$ cat config.mk
export PLATFORM = ihp-sg13g2
export DESIGN_NAME = mips_multicycle_ctrl
export DESIGN_NICKNAME = d
export VERILOG_FILES = /design/src/rtl/mips_multicycle_ctrl.sv
export SDC_FILE = /design/constraint.sdc
export NUM_CORES = 1
export LEC_CHECK = 0
export BUFFER_PORTS_ARGS = -buffer_cell sg13g2_buf_2
export CAP_MARGIN = 20
export CORE_UTILIZATION = 30
export DETAILED_ROUTE_END_ITERATION = 8
export PLACE_DENSITY_LB_ADDON = 0.25
export SYNTH_ARGS = -nofsm -noshare
export SYNTH_HDL_FRONTEND = slang
export SYNTH_SLANG_ARGS = --single-unit
$ cat constraint.sdc
create_clock -name clk -period 2.25 [get_ports clk]
set_clock_uncertainty 0.1 [all_clocks]
set_input_delay 0.45 -clock clk [delete_from_list [all_inputs] [get_ports clk]]
set_output_delay 0.45 -clock clk [all_outputs]
set_load 0.005 [all_outputs]
$ cat src/rtl/mips_multicycle_ctrl.sv
// ---------------------------------------------------------------------------
// mips_multicycle_ctrl
//
// Multicycle control FSM for the 8-bit TinyMIPS datapath. Every instruction
// is fetched as four byte reads into the IR byte registers. The opcode is
// then decoded, and the FSM walks through the execute, memory and writeback
// states of the instruction. It holds only control state; all data lives
// in the datapath.
//
// Ports:
//   clk, rst    : rising-edge clock, asynchronous active-high reset
//   op          : opcode IR[31:26], valid from DECODE onward
//   zero        : ALU zero flag, used by BEQ to qualify the PC write
//   mem_ready   : memory completes this cycle's access
//   mem_read    : memory read strobe
//   mem_write   : memory write strobe
//   iord        : memory address select (0 = PC, 1 = ALU-out)
//   ir_en       : one-hot IR byte enable, bit0 = IR[7:0]
//   pc_en       : PC enable
//   reg_write   : register file write enable
//   reg_dst     : destination select (0 = rt, 1 = rd)
//   mem_to_reg  : writeback select (0 = ALU-out, 1 = MDR)
//   alu_src_a   : ALU A select (0 = PC, 1 = rs)
//   alu_src_b   : ALU B select (00 rt, 01 const 1, 10 imm, 11 branch imm)
//   alu_op      : 00 add, 01 sub, 10 funct-decoded
//   pc_source   : 00 ALU result, 01 ALU-out, 10 jump target
//   illegal     : sticky flag, set when an unsupported opcode is decoded
//   state_o     : current state encoding, for debug
// ---------------------------------------------------------------------------
module mips_multicycle_ctrl #(
  parameter int USE_MEM_READY = 1
) (
  input  logic       clk,
  input  logic       rst,
  input  logic [5:0] op,
  input  logic       zero,
  input  logic       mem_ready,
  output logic       mem_read,
  output logic       mem_write,
  output logic       iord,
  output logic [3:0] ir_en,
  output logic       pc_en,
  output logic       reg_write,
  output logic       reg_dst,
  output logic       mem_to_reg,
  output logic       alu_src_a,
  output logic [1:0] alu_src_b,
  output logic [1:0] alu_op,
  output logic [1:0] pc_source,
  output logic       illegal,
  output logic [3:0] state_o
);

  typedef enum logic [3:0] {
    FETCH1  = 4'd0,
    FETCH2  = 4'd1,
    FETCH3  = 4'd2,
    FETCH4  = 4'd3,
    DECODE  = 4'd4,
    MEMADR  = 4'd5,
    LBRD    = 4'd6,
    LBWR    = 4'd7,
    SBWR    = 4'd8,
    RTYPEEX = 4'd9,
    RTYPEWR = 4'd10,
    BEQEX   = 4'd11,
    JEX     = 4'd12,
    ADDIEX  = 4'd13,
    ADDIWR  = 4'd14,
    HALT    = 4'd15
  } state_t;

  localparam logic [5:0] OP_RTYPE = 6'h00;
  localparam logic [5:0] OP_J     = 6'h02;
  localparam logic [5:0] OP_BEQ   = 6'h04;
  localparam logic [5:0] OP_ADDI  = 6'h08;
  localparam logic [5:0] OP_LB    = 6'h20;
  localparam logic [5:0] OP_SB    = 6'h28;

  state_t state_q, state_d;
  logic   illegal_q, illegal_d;
  logic   readyEff;
  logic   fetchGo;
  logic   pcWrite;
  logic   pcWriteCond;

  // With the handshake disabled, every access is treated as completing at once.
  assign readyEff = (USE_MEM_READY == 0) ? 1'b1 : mem_ready;

  // Fetch-side enables are also held off during reset. That way no IR byte or
  // PC update is captured while the FSM is pinned in FETCH1.
  assign fetchGo = readyEff & ~rst;

  // The state register and the sticky illegal-opcode flag both clear on reset.
  always_ff @(posedge clk or posedge rst) begin
    if (rst) begin
      state_q   <= FETCH1;
      illegal_q <= 1'b0;
    end else begin
      state_q   <= state_d;
      illegal_q <= illegal_d;
    end
  end

  // This block computes the next state and the illegal flag.
  // DECODE dispatches on the opcode. MEMADR splits LB from SB.
  // HALT can only be left through reset.
  always_comb begin
    state_d   = state_q;
    illegal_d = illegal_q;
    unique case (state_q)
      FETCH1:  if (readyEff) state_d = FETCH2;
      FETCH2:  if (readyEff) state_d = FETCH3;
      FETCH3:  if (readyEff) state_d = FETCH4;
      FETCH4:  if (readyEff) state_d = DECODE;
      DECODE: begin
        case (op)
          OP_LB, OP_SB: state_d = MEMADR;
          OP_RTYPE:     state_d = RTYPEEX;
          OP_BEQ:       state_d = BEQEX;
          OP_J:         state_d = JEX;
          OP_ADDI:      state_d = ADDIEX;
          default: begin
            state_d   = HALT;
            illegal_d = 1'b1;
          end
        endcase
      end
      MEMADR:  state_d = (op == OP_LB) ? LBRD : SBWR;
      LBRD:    if (readyEff) state_d = LBWR;
      LBWR:    state_d = FETCH1;
      SBWR:    if (readyEff) state_d = FETCH1;
      RTYPEEX: state_d = RTYPEWR;
      RTYPEWR: state_d = FETCH1;
      BEQEX:   state_d = FETCH1;
      JEX:     state_d = FETCH1;
      ADDIEX:  state_d = ADDIWR;
      ADDIWR:  state_d = FETCH1;
      HALT:    state_d = HALT;
      default: state_d = FETCH1;
    endcase
  end

  // This block decodes the Moore outputs from the current state.
  // In the fetch states the IR byte enable and the PC increment fire only on
  // the cycle the memory delivers. This makes the PC advance by exactly one
  // per byte, so by four per instruction.
  always_comb begin
    mem_read    = 1'b0;
    mem_write   = 1'b0;
    iord        = 1'b0;
    ir_en       = 4'b0000;
    pcWrite     = 1'b0;
    pcWriteCond = 1'b0;
    reg_write   = 1'b0;
    reg_dst     = 1'b0;
    mem_to_reg  = 1'b0;
    alu_src_a   = 1'b0;
    alu_src_b   = 2'b00;
    alu_op      = 2'b00;
    pc_source   = 2'b00;
    unique case (state_q)
      FETCH1, FETCH2, FETCH3, FETCH4: begin
        mem_read  = 1'b1;
        alu_src_b = 2'b01;
        pcWrite   = fetchGo;
        unique case (state_q)
          FETCH1:  ir_en = {3'b000, fetchGo};
          FETCH2:  ir_en = {2'b00, fetchGo, 1'b0};
          FETCH3:  ir_en = {1'b0, fetchGo, 2'b00};
          default: ir_en = {fetchGo, 3'b000};
        endcase
      end
      DECODE: begin
        alu_src_b = 2'b11;
      end
      MEMADR, ADDIEX: begin
        alu_src_a = 1'b1;
        alu_src_b = 2'b10;
      end
      LBRD: begin
        mem_read = 1'b1;
        iord     = 1'b1;
      end
      LBWR: begin
        reg_write  = 1'b1;
        mem_to_reg = 1'b1;
      end
      SBWR: begin
        mem_write = 1'b1;
        iord      = 1'b1;
      end
      RTYPEEX: begin
        alu_src_a = 1'b1;
        alu_op    = 2'b10;
      end
      RTYPEWR: begin
        reg_write = 1'b1;
        reg_dst   = 1'b1;
      end
      BEQEX: begin
        alu_src_a   = 1'b1;
        alu_op      = 2'b01;
        pc_source   = 2'b01;
        pcWriteCond = 1'b1;
      end
      JEX: begin
        pcWrite   = 1'b1;
        pc_source = 2'b10;
      end
      ADDIWR: begin
        reg_write = 1'b1;
      end
      default: begin
      end
    endcase
  end

  assign pc_en   = pcWrite | (pcWriteCond & zero);
  assign illegal = illegal_q;
  assign state_o = state_q;

endmodule

==> results.sh, run 1 <==
export IMPL_status="complete, no violations"
export IMPL_final_design_area_no_fill_sq_um=1480
export IMPL_grt_start_max_net_pins=9
export IMPL_finished_layout_cells=142
export IMPL_powerDensity_nw_per_um2=457
export IMPL_maxCapViolations=0
export IMPL_netlist_area_sq_um=1180
export IMPL_cts_tree="built"
export IMPL_place_gp_congestion=0.517
export IMPL_yosys_top_cells_count="nor2_1 (18), nand2_1 (9), o21ai_1 (8)"
export IMPL_synth_top_cell_by_area="dfrbpq_1"
export IMPL_most_used_standard_cell_by_instance_count_after_synthesis="nor2_1"
export IMPL_ys_warnings_count=1
export IMPL_min_delay_worst_endpoint="illegal"
export IMPL_tns_ns=0
export IMPL_setup_viol=0
export IMPL_min_path_type="flip-flop to flip-flop"
export IMPL_nNetsFinal=153
export IMPL_sequential_cell_area_sq_um=245
export IMPL_dp_hpwl_um=2540
export IMPL_clk_root_buffer_cell="buf_2"
export IMPL_post_route_cells_drive_above_1_share_pct=27.5
export IMPL_power_w=0.000676
export IMPL_ys_seq_elements=5
export IMPL_cts_repair_timing_setup_buffer_count=0
export IMPL_timing_critical_path_fanout_max=7
export IMPL_clk_pin_slew_worst_paths_ns=0.04
export IMPL_rsz0062_at_grt="false"
export IMPL_grt_total_usage_pct=4.50
export IMPL_total_area_of_multi_input_combinational_cells_sq_um=807
export IMPL_clock_latency_at_the_later_pin_of_the_worst_skew_pair_ns=0.14
export IMPL_post_synth_top_area_fraction_pct=20.8
export IMPL_detailed_route_drc_error_count=0
export IMPL_cts_made_buffers=3
export IMPL_avgViaCountPerCell=5.44
export IMPL_yosys_most_used_dff="dfrbpq_1"
export IMPL_first_pass_iters=4
export IMPL_timing_final_crit_share_pct=74.0
export IMPL_reg2reg_depth=7
export IMPL_regToRegSetupSlack_ns=0.89
export IMPL_htreeDepth=1
export IMPL_nFillCells=258
export IMPL_leakage_nw=147
export IMPL_clock_sinks=5
export IMPL_crit_path_cell_trace="buf_2 -> inv_1 -> nor4_1 -> nand2_1 -> nor2_1 -> buf_2"
export IMPL_diodes=0
export IMPL_globalRoute_totalOverflow=0
export IMPL_post_cts_hold_buffer_count=0
export IMPL_min_path_cells=1
export IMPL_placeableCoreArea_sq_um=3740
export IMPL_slowest_cell_on_crit_path="nor4_1"
export IMPL_holdCritStartpoint="illegal"
export IMPL_fanout_violations=0
export IMPL_tap_cells=0
export IMPL_drt_wl_total_um=3010
export IMPL_worst_hold_slack_ns=0.181
export IMPL_vdd_ir_drop_max_uv=2590
export IMPL_postRouteAntennaNets=0
export IMPL_final_max_slew_violation_count=0
export IMPL_synth_yosys_seq_area_share_pct=20.8
export IMPL_critical_path_top_delay_family="simple AND/OR/NAND/NOR gates"
export IMPL_die_area_sq_um=9540
export IMPL_final_hold_viol_count=0
export IMPL_syn_nets=113
export IMPL_end_kind="output port"
export IMPL_drt_first_iter_violations=31
export IMPL_top_cell_by_count_worst_path="buf_2"
export IMPL_worst_pin_slew_ns=0.300
export IMPL_number_of_global_route_vias_before_repair=793
export IMPL_slew_limit_headroom_pct=88.0
export IMPL_cp_start_kind="input pin"
export IMPL_synth_cells=103
export IMPL_max_freq_ghz=0.601
export IMPL_timing_final_crit_period_ns=1.66
export IMPL_post_place_cells=138
export IMPL_antenna_found_initial=0
export IMPL_resized_after_cts=0
export IMPL_worstPathArrival_ns=1.11
export IMPL_io_buffers=32
export IMPL_synth_area_top_cells="dfrbpq_1 (21%), nor2_1 (11%), o21ai_1 (6.2%)"
export IMPL_r2r_end="state_o[1]"
export IMPL_worst_setup_path_type="input pin to output port"
export IMPL_worst_path_largest_cell_delay_ns=0.24
export IMPL_number_of_vias_after_detailed_routing=773
export IMPL_area_growth_syn_to_layout_pct=25.7
export IMPL_critical_path_data_required_time_ns=1.70
export IMPL_total_placed_instance_area_sq_um=1450
export IMPL_dieWidth_um=97.7
export IMPL_floorplan_initialDensity_pct=31.4
export IMPL_io_pins=33
export IMPL_route_detailed_wl_per_inst_um=21.2
export IMPL_chipHeight_um=97.7
export IMPL_r2r_startpoint="state_o[2]"
export IMPL_critical_path_buf_inv_count=3
export IMPL_postSynthAreaPerCell_sq_um=11.4
export IMPL_num_rows=16
export IMPL_clockBufferDepth=2
export IMPL_crit_path_start="mem_ready"
export IMPL_grt_pass1_wl_um=4790
export IMPL_netlist_cell_type_count=28
==> sequential cells by signal (all words and copies together), names as in the netlist <==
signal and flops:
illegal 1, state_o 4
==> metal layers <==
layer   vias up  routed length (um)  global-route usage (%)
Metal1      431                   -                       -
Metal2      335                1650                    11.5
Metal3        7                1330                    7.11
Metal4        0                  29                       0
Metal5        -                   0                       0
==> layout by cell type (no fill, tap or decap), drive strengths merged, types with 3 or more instances in the layout <==
master	instances
a21oi	7
buf	45
and2	4
a22oi	5
o21ai	8
nand2	10
inv	7
nor4	3
nand2b	6
or2	3
nor2	18
dfrbpq	5
nor3	6
nor2b	3
a21o	3
==> kinds of logic after synthesis <==
group | count (synthesis) | synth area share (%)
AOI/OAI and AO/OA | 24 | 20.6
buffers and inverters | 13 | 10.6
DFF | 5 | 20.8
and+or+nand+nor | 59 | 45.2
xor gates and xnor gates | 1 | 1.23
muxes | 1 | 1.54
==> per-stage QoR <==
step           setup WS (ns)  util [%]
3_3_place_gp           0.595      38.7
6_report               0.586      39.5
5_1_grt                0.422      39.5
3_5_place_dp           0.576      38.7
4_1_cts                0.572      39.5
2_1_floorplan          0.847         -
==> how the worst max path moves through the flow <==
stage,slack (ns),depth (start not counted),endpoint
floorplan,0.85,4,ir_en[1]
global placement,0.60,6,ir_en[3]
detailed placement,0.58,6,ir_en[3]
CTS,0.57,6,ir_en[3]
global route,0.42,6,ir_en[3]
finish,0.59,6,ir_en[1]
==> power by group <==
group,switching [W],internal (W),total (W)
registers,0.0000298,0.000176,0.000206
logic,0.000237,0.000184,0.000420
clock network,0.0000224,0.0000275,0.0000500
==> final cells by class <==
| class | count | area share (%) |
|---|---|---|
| Multi-Input combinational cell | 85 | 54.5 |
| Timing Repair Buffer | 42 | 24.5 |
| Sequential cell | 5 | 16.5 |
| Inverter | 6 | 2.21 |
| Clock buffer | 3 | 1.84 |
| Clock inverter | 1 | 0.368 |
No activity file was read; power rests on OpenSTA's default activity.
==> run 2, diff against run 1 <==
==> constraint.sdc (replaced) <==
create_clock -name clk -period 1.65 [get_ports clk]
set_clock_uncertainty 0.1 [all_clocks]
set_input_delay 0.33 -clock clk [delete_from_list [all_inputs] [get_ports clk]]
set_output_delay 0.33 -clock clk [all_outputs]
set_load 0.005 [all_outputs]
==> results.sh, run 2 (same netlist as run 1, synthesis figures left out) <==
export IMPL_setup_viol=0
export IMPL_metal3WireLength_um=1260
export IMPL_globalRoute_totalOverflow=0
export IMPL_timing_final_crit_share_pct=89.3
export IMPL_vdd_ir_drop_max_uv=2170
export IMPL_status="complete, no violations"
export IMPL_route_detailed_wl_per_inst_um=20.9
export IMPL_avgViaCountPerCell=5.24
export IMPL_final_common_cell="buf_2"
export IMPL_p_sw_w=0.000388
export IMPL_placeableCoreArea_sq_um=3740
export IMPL_io_pins=33
export IMPL_number_of_global_route_vias_before_repair=771
export IMPL_final_max_slew_violation_count=0
export IMPL_maxCapViolations=0
export IMPL_clock_latency_at_the_later_pin_of_the_worst_skew_pair_ns=0.14
export IMPL_place_gp_congestion=0.515
export IMPL_first_pass_iters=3
export IMPL_detailed_route_drc_error_count=0
export IMPL_antenna_found_initial=0
export IMPL_cp_start_kind="flip-flop"
export IMPL_worst_setup_path_type="flip-flop to output port"
export IMPL_io_buffers=32
export IMPL_detailroute_wirelength_metal4_um=0
export IMPL_die_area_sq_um=9540
export IMPL_area_growth_syn_to_layout_pct=26.3
export IMPL_drt_wl_total_um=2990
export IMPL_clk_root_buffer_cell="buf_2"
export IMPL_dp_hpwl_um=2560
export IMPL_dieWidth_um=97.7
export IMPL_clock_sinks=5
export IMPL_post_cts_hold_buffer_count=0
export IMPL_powerDensity_nw_per_um2=618
export IMPL_cts_tree="built"
export IMPL_cell_internal_pwr_w=0.000531
export IMPL_netSwitchingFraction_pct=42.2
export IMPL_min_path_type="flip-flop to flip-flop"
export IMPL_number_of_vias_after_detailed_routing=749
export IMPL_chipHeight_um=97.7
export IMPL_pre_cts_slack_ns=0.202
export IMPL_floorplan_initialDensity_pct=31.4
export IMPL_nNetsFinal=154
export IMPL_worst_pin_slew_ns=0.322
export IMPL_rsz0062_at_grt="false"
export IMPL_grt_pass1_wl_um=4670
export IMPL_cts_repair_timing_setup_buffer_count=0
export IMPL_end_kind="output port"
export IMPL_timing_final_crit_period_ns=1.47
export IMPL_critical_path_data_required_time_ns=1.22
export IMPL_pwr_share_clk_pct=7.3
export IMPL_tap_cells=0
export IMPL_clk_pin_slew_worst_paths_ns=0.04
export IMPL_grt_start_max_net_pins=9
export IMPL_grt_total_usage_pct=4.39
export IMPL_setup_slack_ns=0.177
export IMPL_num_rows=16
export IMPL_resized_after_cts=0
export IMPL_leakage_nw=140
export IMPL_post_route_cells_drive_above_1_share_pct=27.3
export IMPL_diodes=0
export IMPL_worstPathArrival_ns=1.04
export IMPL_routed_top_layer="Metal3"
export IMPL_postRouteAntennaNets=0
export IMPL_timing_critical_path_fanout_max=8
export IMPL_cts_made_buffers=3
export IMPL_drt_first_iter_violations=34
export IMPL_wl_metal2_um=1730
export IMPL_seq_power_share_pct=32.1
export IMPL_clockBufferDepth=2
export IMPL_slew_limit_headroom_pct=87.1
export IMPL_worst_hold_slack_ns=0.181
export IMPL_htreeDepth=1
export IMPL_max_freq_ghz=0.679
export IMPL_fanout_violations=0
export IMPL_layout_common_cells="buf_2 (35), nor2_1 (18), buf_1 (11)"
export IMPL_final_hold_viol_count=0
export IMPL_tns_ns=0
export IMPL_comb_power_share_pct=60.6
export IMPL_largest_register_ff_count=4
-- run 2: cell count changes in the layout (fill, tap and decap cells not counted), sizes merged --
cell  change
buf       +1
-- run 2: path summary, 6_finish.rpt --
path                                 start    endpoint  slack, ns  depth (start not counted)
worst min-delay path               illegal     illegal       0.18                          1
worst min register to register     illegal     illegal       0.18                          1
max in group asynchronous              rst  state_o[2]       1.03                          2
min in group asynchronous              rst  state_o[3]       0.40                          2
worst max register to register  state_o[2]  state_o[1]       0.42                          6
worst max-delay path            state_o[3]       pc_en       0.18                          7
-- run 2: final cells by class --
class                           count  area [sq um]
Sequential cell                     5           245
Fill cell                         278          2260
Clock inverter                      1          5.44
Inverter                            6          32.7
Multi-Input combinational cell     85           807
Clock buffer                        3          27.2
Timing Repair Buffer               43           370
-- run 2: metal layers --
metal / GRT usage (%) / vias to the layer above
Metal4: 0 / 0
Metal1: - / 435
Metal3: 6.57 / 0
Metal2: 11.7 / 314
Metal5: 0 / -
-- run 2: critical path: stages, from the launching register on --
cell and delay (ns):
dfrbpq_1 0.26, buf_1 0.17, nand2_1 0.10, nor2_1 0.11, and2_1 0.11, nor3_1 0.03, inv_1 0.04, buf_2 0.08
-- run 2: power by group through the flow --
stage	registers, W	logic, W	clock network, W
CTS	0.000296	0.000565	0.0000687
finish	0.000295	0.000557	0.0000672
global route	0.000307	0.000623	0.0000775
detailed placement	0.000297	0.000564	0
floorplan	0.000269	0.000405	0
global placement	0.000299	0.000564	0
-- run 2: metrics by stage --
stage	instances	utilization, %	area (sq um)	total power, W
3_3_place_gp	139	38.9	1460	0.000862
5_1_grt	143	39.7	1490	0.00101
6_report	143	39.7	1490	0.000919
2_1_floorplan	103	-	1180	0.000674
3_5_place_dp	139	38.9	1460	0.000860
4_1_cts	143	39.7	1490	0.000929
==> run 3, diff against run 2 <==
--- a/config.mk
+++ b/config.mk
@@ -7,9 +7,11 @@
 export LEC_CHECK = 0
 export BUFFER_PORTS_ARGS = -buffer_cell sg13g2_buf_2
 export CAP_MARGIN = 20
+export CORE_MARGIN = 20
 export CORE_UTILIZATION = 30
+export CTS_BUF_LIST = sg13g2_buf_4 sg13g2_buf_8
 export DETAILED_ROUTE_END_ITERATION = 8
-export PLACE_DENSITY_LB_ADDON = 0.25
+export PLACE_DENSITY = 0.57
 export SYNTH_ARGS = -nofsm -noshare
 export SYNTH_HDL_FRONTEND = slang
 export SYNTH_SLANG_ARGS = --single-unit
==> results.sh, run 3 (same netlist as run 1, synthesis figures left out) <==
export IMPL_globalRoute_totalOverflow=0
export IMPL_r2r_startpoint="state_o[2]"
export IMPL_setup_viol=0
export IMPL_rsz0062_at_grt="false"
export IMPL_route_detailed_wl_per_inst_um=21.9
export IMPL_post_cts_hold_buffer_count=0
export IMPL_layout_common_cells="buf_2 (33), nor2_1 (18), nand2_1 (9), buf_1 (9), o21ai_1 (8)"
export IMPL_leakage_nw=130
export IMPL_slowest_cell_on_crit_path="nor4_1"
export IMPL_final_max_slew_violation_count=0
export IMPL_number_of_global_route_vias_before_repair=857
export IMPL_num_rows=15
export IMPL_post_route_cells_drive_above_1_share_pct=28.2
export IMPL_regToRegSetupSlack_ns=0.41
export IMPL_worst_pin_slew_ns=0.342
export IMPL_drt_first_iter_violations=68
export IMPL_resized_after_cts=0
export IMPL_diodes=0
export IMPL_htreeDepth=1
export IMPL_nFillCells=249
export IMPL_clockBufferDepth=2
export IMPL_clk_pin_slew_worst_paths_ns=0.03
export IMPL_reg2reg_depth=6
export IMPL_max_freq_ghz=0.677
export IMPL_slew_limit_headroom_pct=86.3
export IMPL_final_common_cell="buf_2"
export IMPL_end_kind="output port"
export IMPL_clock_latency_at_the_later_pin_of_the_worst_skew_pair_ns=0.16
export IMPL_area_growth_syn_to_layout_pct=27.3
export IMPL_worst_hold_slack_ns=0.182
export IMPL_antenna_found_initial=0
export IMPL_postRouteAntennaNets=0
export IMPL_worst_setup_path_type="input pin to output port"
export IMPL_worst_path_largest_cell_delay_ns=0.28
export IMPL_min_path_type="flip-flop to flip-flop"
export IMPL_tap_cells=0
export IMPL_place_gp_congestion=0.538
export IMPL_critical_path_top_delay_family="simple AND/OR/NAND/NOR gates"
export IMPL_critical_path_data_required_time_ns=1.22
export IMPL_worstPathArrival_ns=1.05
export IMPL_routed_top_layer="Metal4"
export IMPL_timing_critical_path_fanout_max=7
export IMPL_cts_tree="built"
export IMPL_critical_path_buf_inv_count=3
export IMPL_power_w=0.000950
export IMPL_top_cell_by_count_worst_path="buf_2"
export IMPL_io_pins=33
export IMPL_final_hold_viol_count=0
export IMPL_nNetsFinal=153
export IMPL_number_of_vias_after_detailed_routing=792
export IMPL_crit_path_cell_trace="buf_2 -> inv_1 -> nor4_1 -> nand2_1 -> nor2_1 -> buf_2"
export IMPL_dp_hpwl_um=2600
export IMPL_total_placed_instance_area_sq_um=1450
export IMPL_detailed_route_drc_error_count=0
export IMPL_detailroute_wirelength_metal4_um=10
export IMPL_min_delay_worst_endpoint="illegal"
export IMPL_min_path_cells=1
export IMPL_tns_ns=0
export IMPL_timing_final_crit_share_pct=89.5
export IMPL_drt_wl_total_um=3110
export IMPL_powerDensity_nw_per_um2=634
export IMPL_maxCapViolations=0
export IMPL_fanout_violations=0
export IMPL_die_area_sq_um=10500
export IMPL_status="complete, no violations"
export IMPL_clk_root_buffer_cell="buf_4"
export IMPL_r2r_end="state_o[1]"
export IMPL_io_buffers=32
export IMPL_chipHeight_um=103
export IMPL_cts_repair_timing_setup_buffer_count=0
export IMPL_largest_register_ff_count=4
export IMPL_wl_metal2_um=1750
export IMPL_timing_final_crit_period_ns=1.48
export IMPL_holdCritStartpoint="illegal"
export IMPL_avgViaCountPerCell=5.58
export IMPL_vdd_ir_drop_max_uv=4490
export IMPL_floorplan_initialDensity_pct=33.3
export IMPL_grt_start_max_net_pins=9
export IMPL_cp_start_kind="input pin"
export IMPL_dieWidth_um=103
export IMPL_grt_pass1_wl_um=5100
export IMPL_cts_made_buffers=3
export IMPL_placeableCoreArea_sq_um=3540
export IMPL_metal3WireLength_um=1340
export IMPL_grt_total_usage_pct=4.27
export IMPL_first_pass_iters=4
export IMPL_clock_sinks=5
export IMPL_final_design_area_no_fill_sq_um=1500
## run 3: worst max path at each step
stage,from,end,slack [ns],cells past startpoint
detailed placement,mem_ready,ir_en[3],0.18,6
CTS,state_o[1],pc_en,0.17,7
finish,mem_ready,ir_en[3],0.17,6
global route,mem_ready,ir_en[1],0.05,6
global placement,mem_ready,ir_en[1],0.24,6
floorplan,state_o[2],ir_en[1],0.49,4
## run 3: layout make-up
| type | instances | area (sq um) | area share, % |
|---|---|---|---|
| inverter | 6 | 32.7 | 2.18 |
| timing repair buffer | 42 | 365 | 24.3 |
| sequential | 5 | 245 | 16.3 |
| clock inverter | 1 | 5.44 | 0.363 |
| clock buffer | 3 | 43.5 | 2.91 |
| multi-input combinational | 85 | 807 | 53.9 |
## run 3: layer usage
metal	up-vias	global-route usage, %
Metal3	5	6.81
Metal4	0	0
Metal2	353	10.8
Metal1	434	-
Metal5	-	0
## run 3: per-stage QoR
stage / util (%) / instances / setup slack [ns]
2_1_floorplan: - / 103 / 0.487
3_3_place_gp: 41.0 / 138 / 0.238
3_5_place_dp: 41.0 / 138 / 0.177
4_1_cts: 42.4 / 142 / 0.170
5_1_grt: 42.4 / 142 / 0.0488
6_report: 42.4 / 142 / 0.174
## run 3: power by group
group          switching (W)  internal (W)   total, W
logic               0.000310      0.000253   0.000563
registers          0.0000467      0.000240   0.000287
clock network      0.0000316     0.0000679  0.0000996
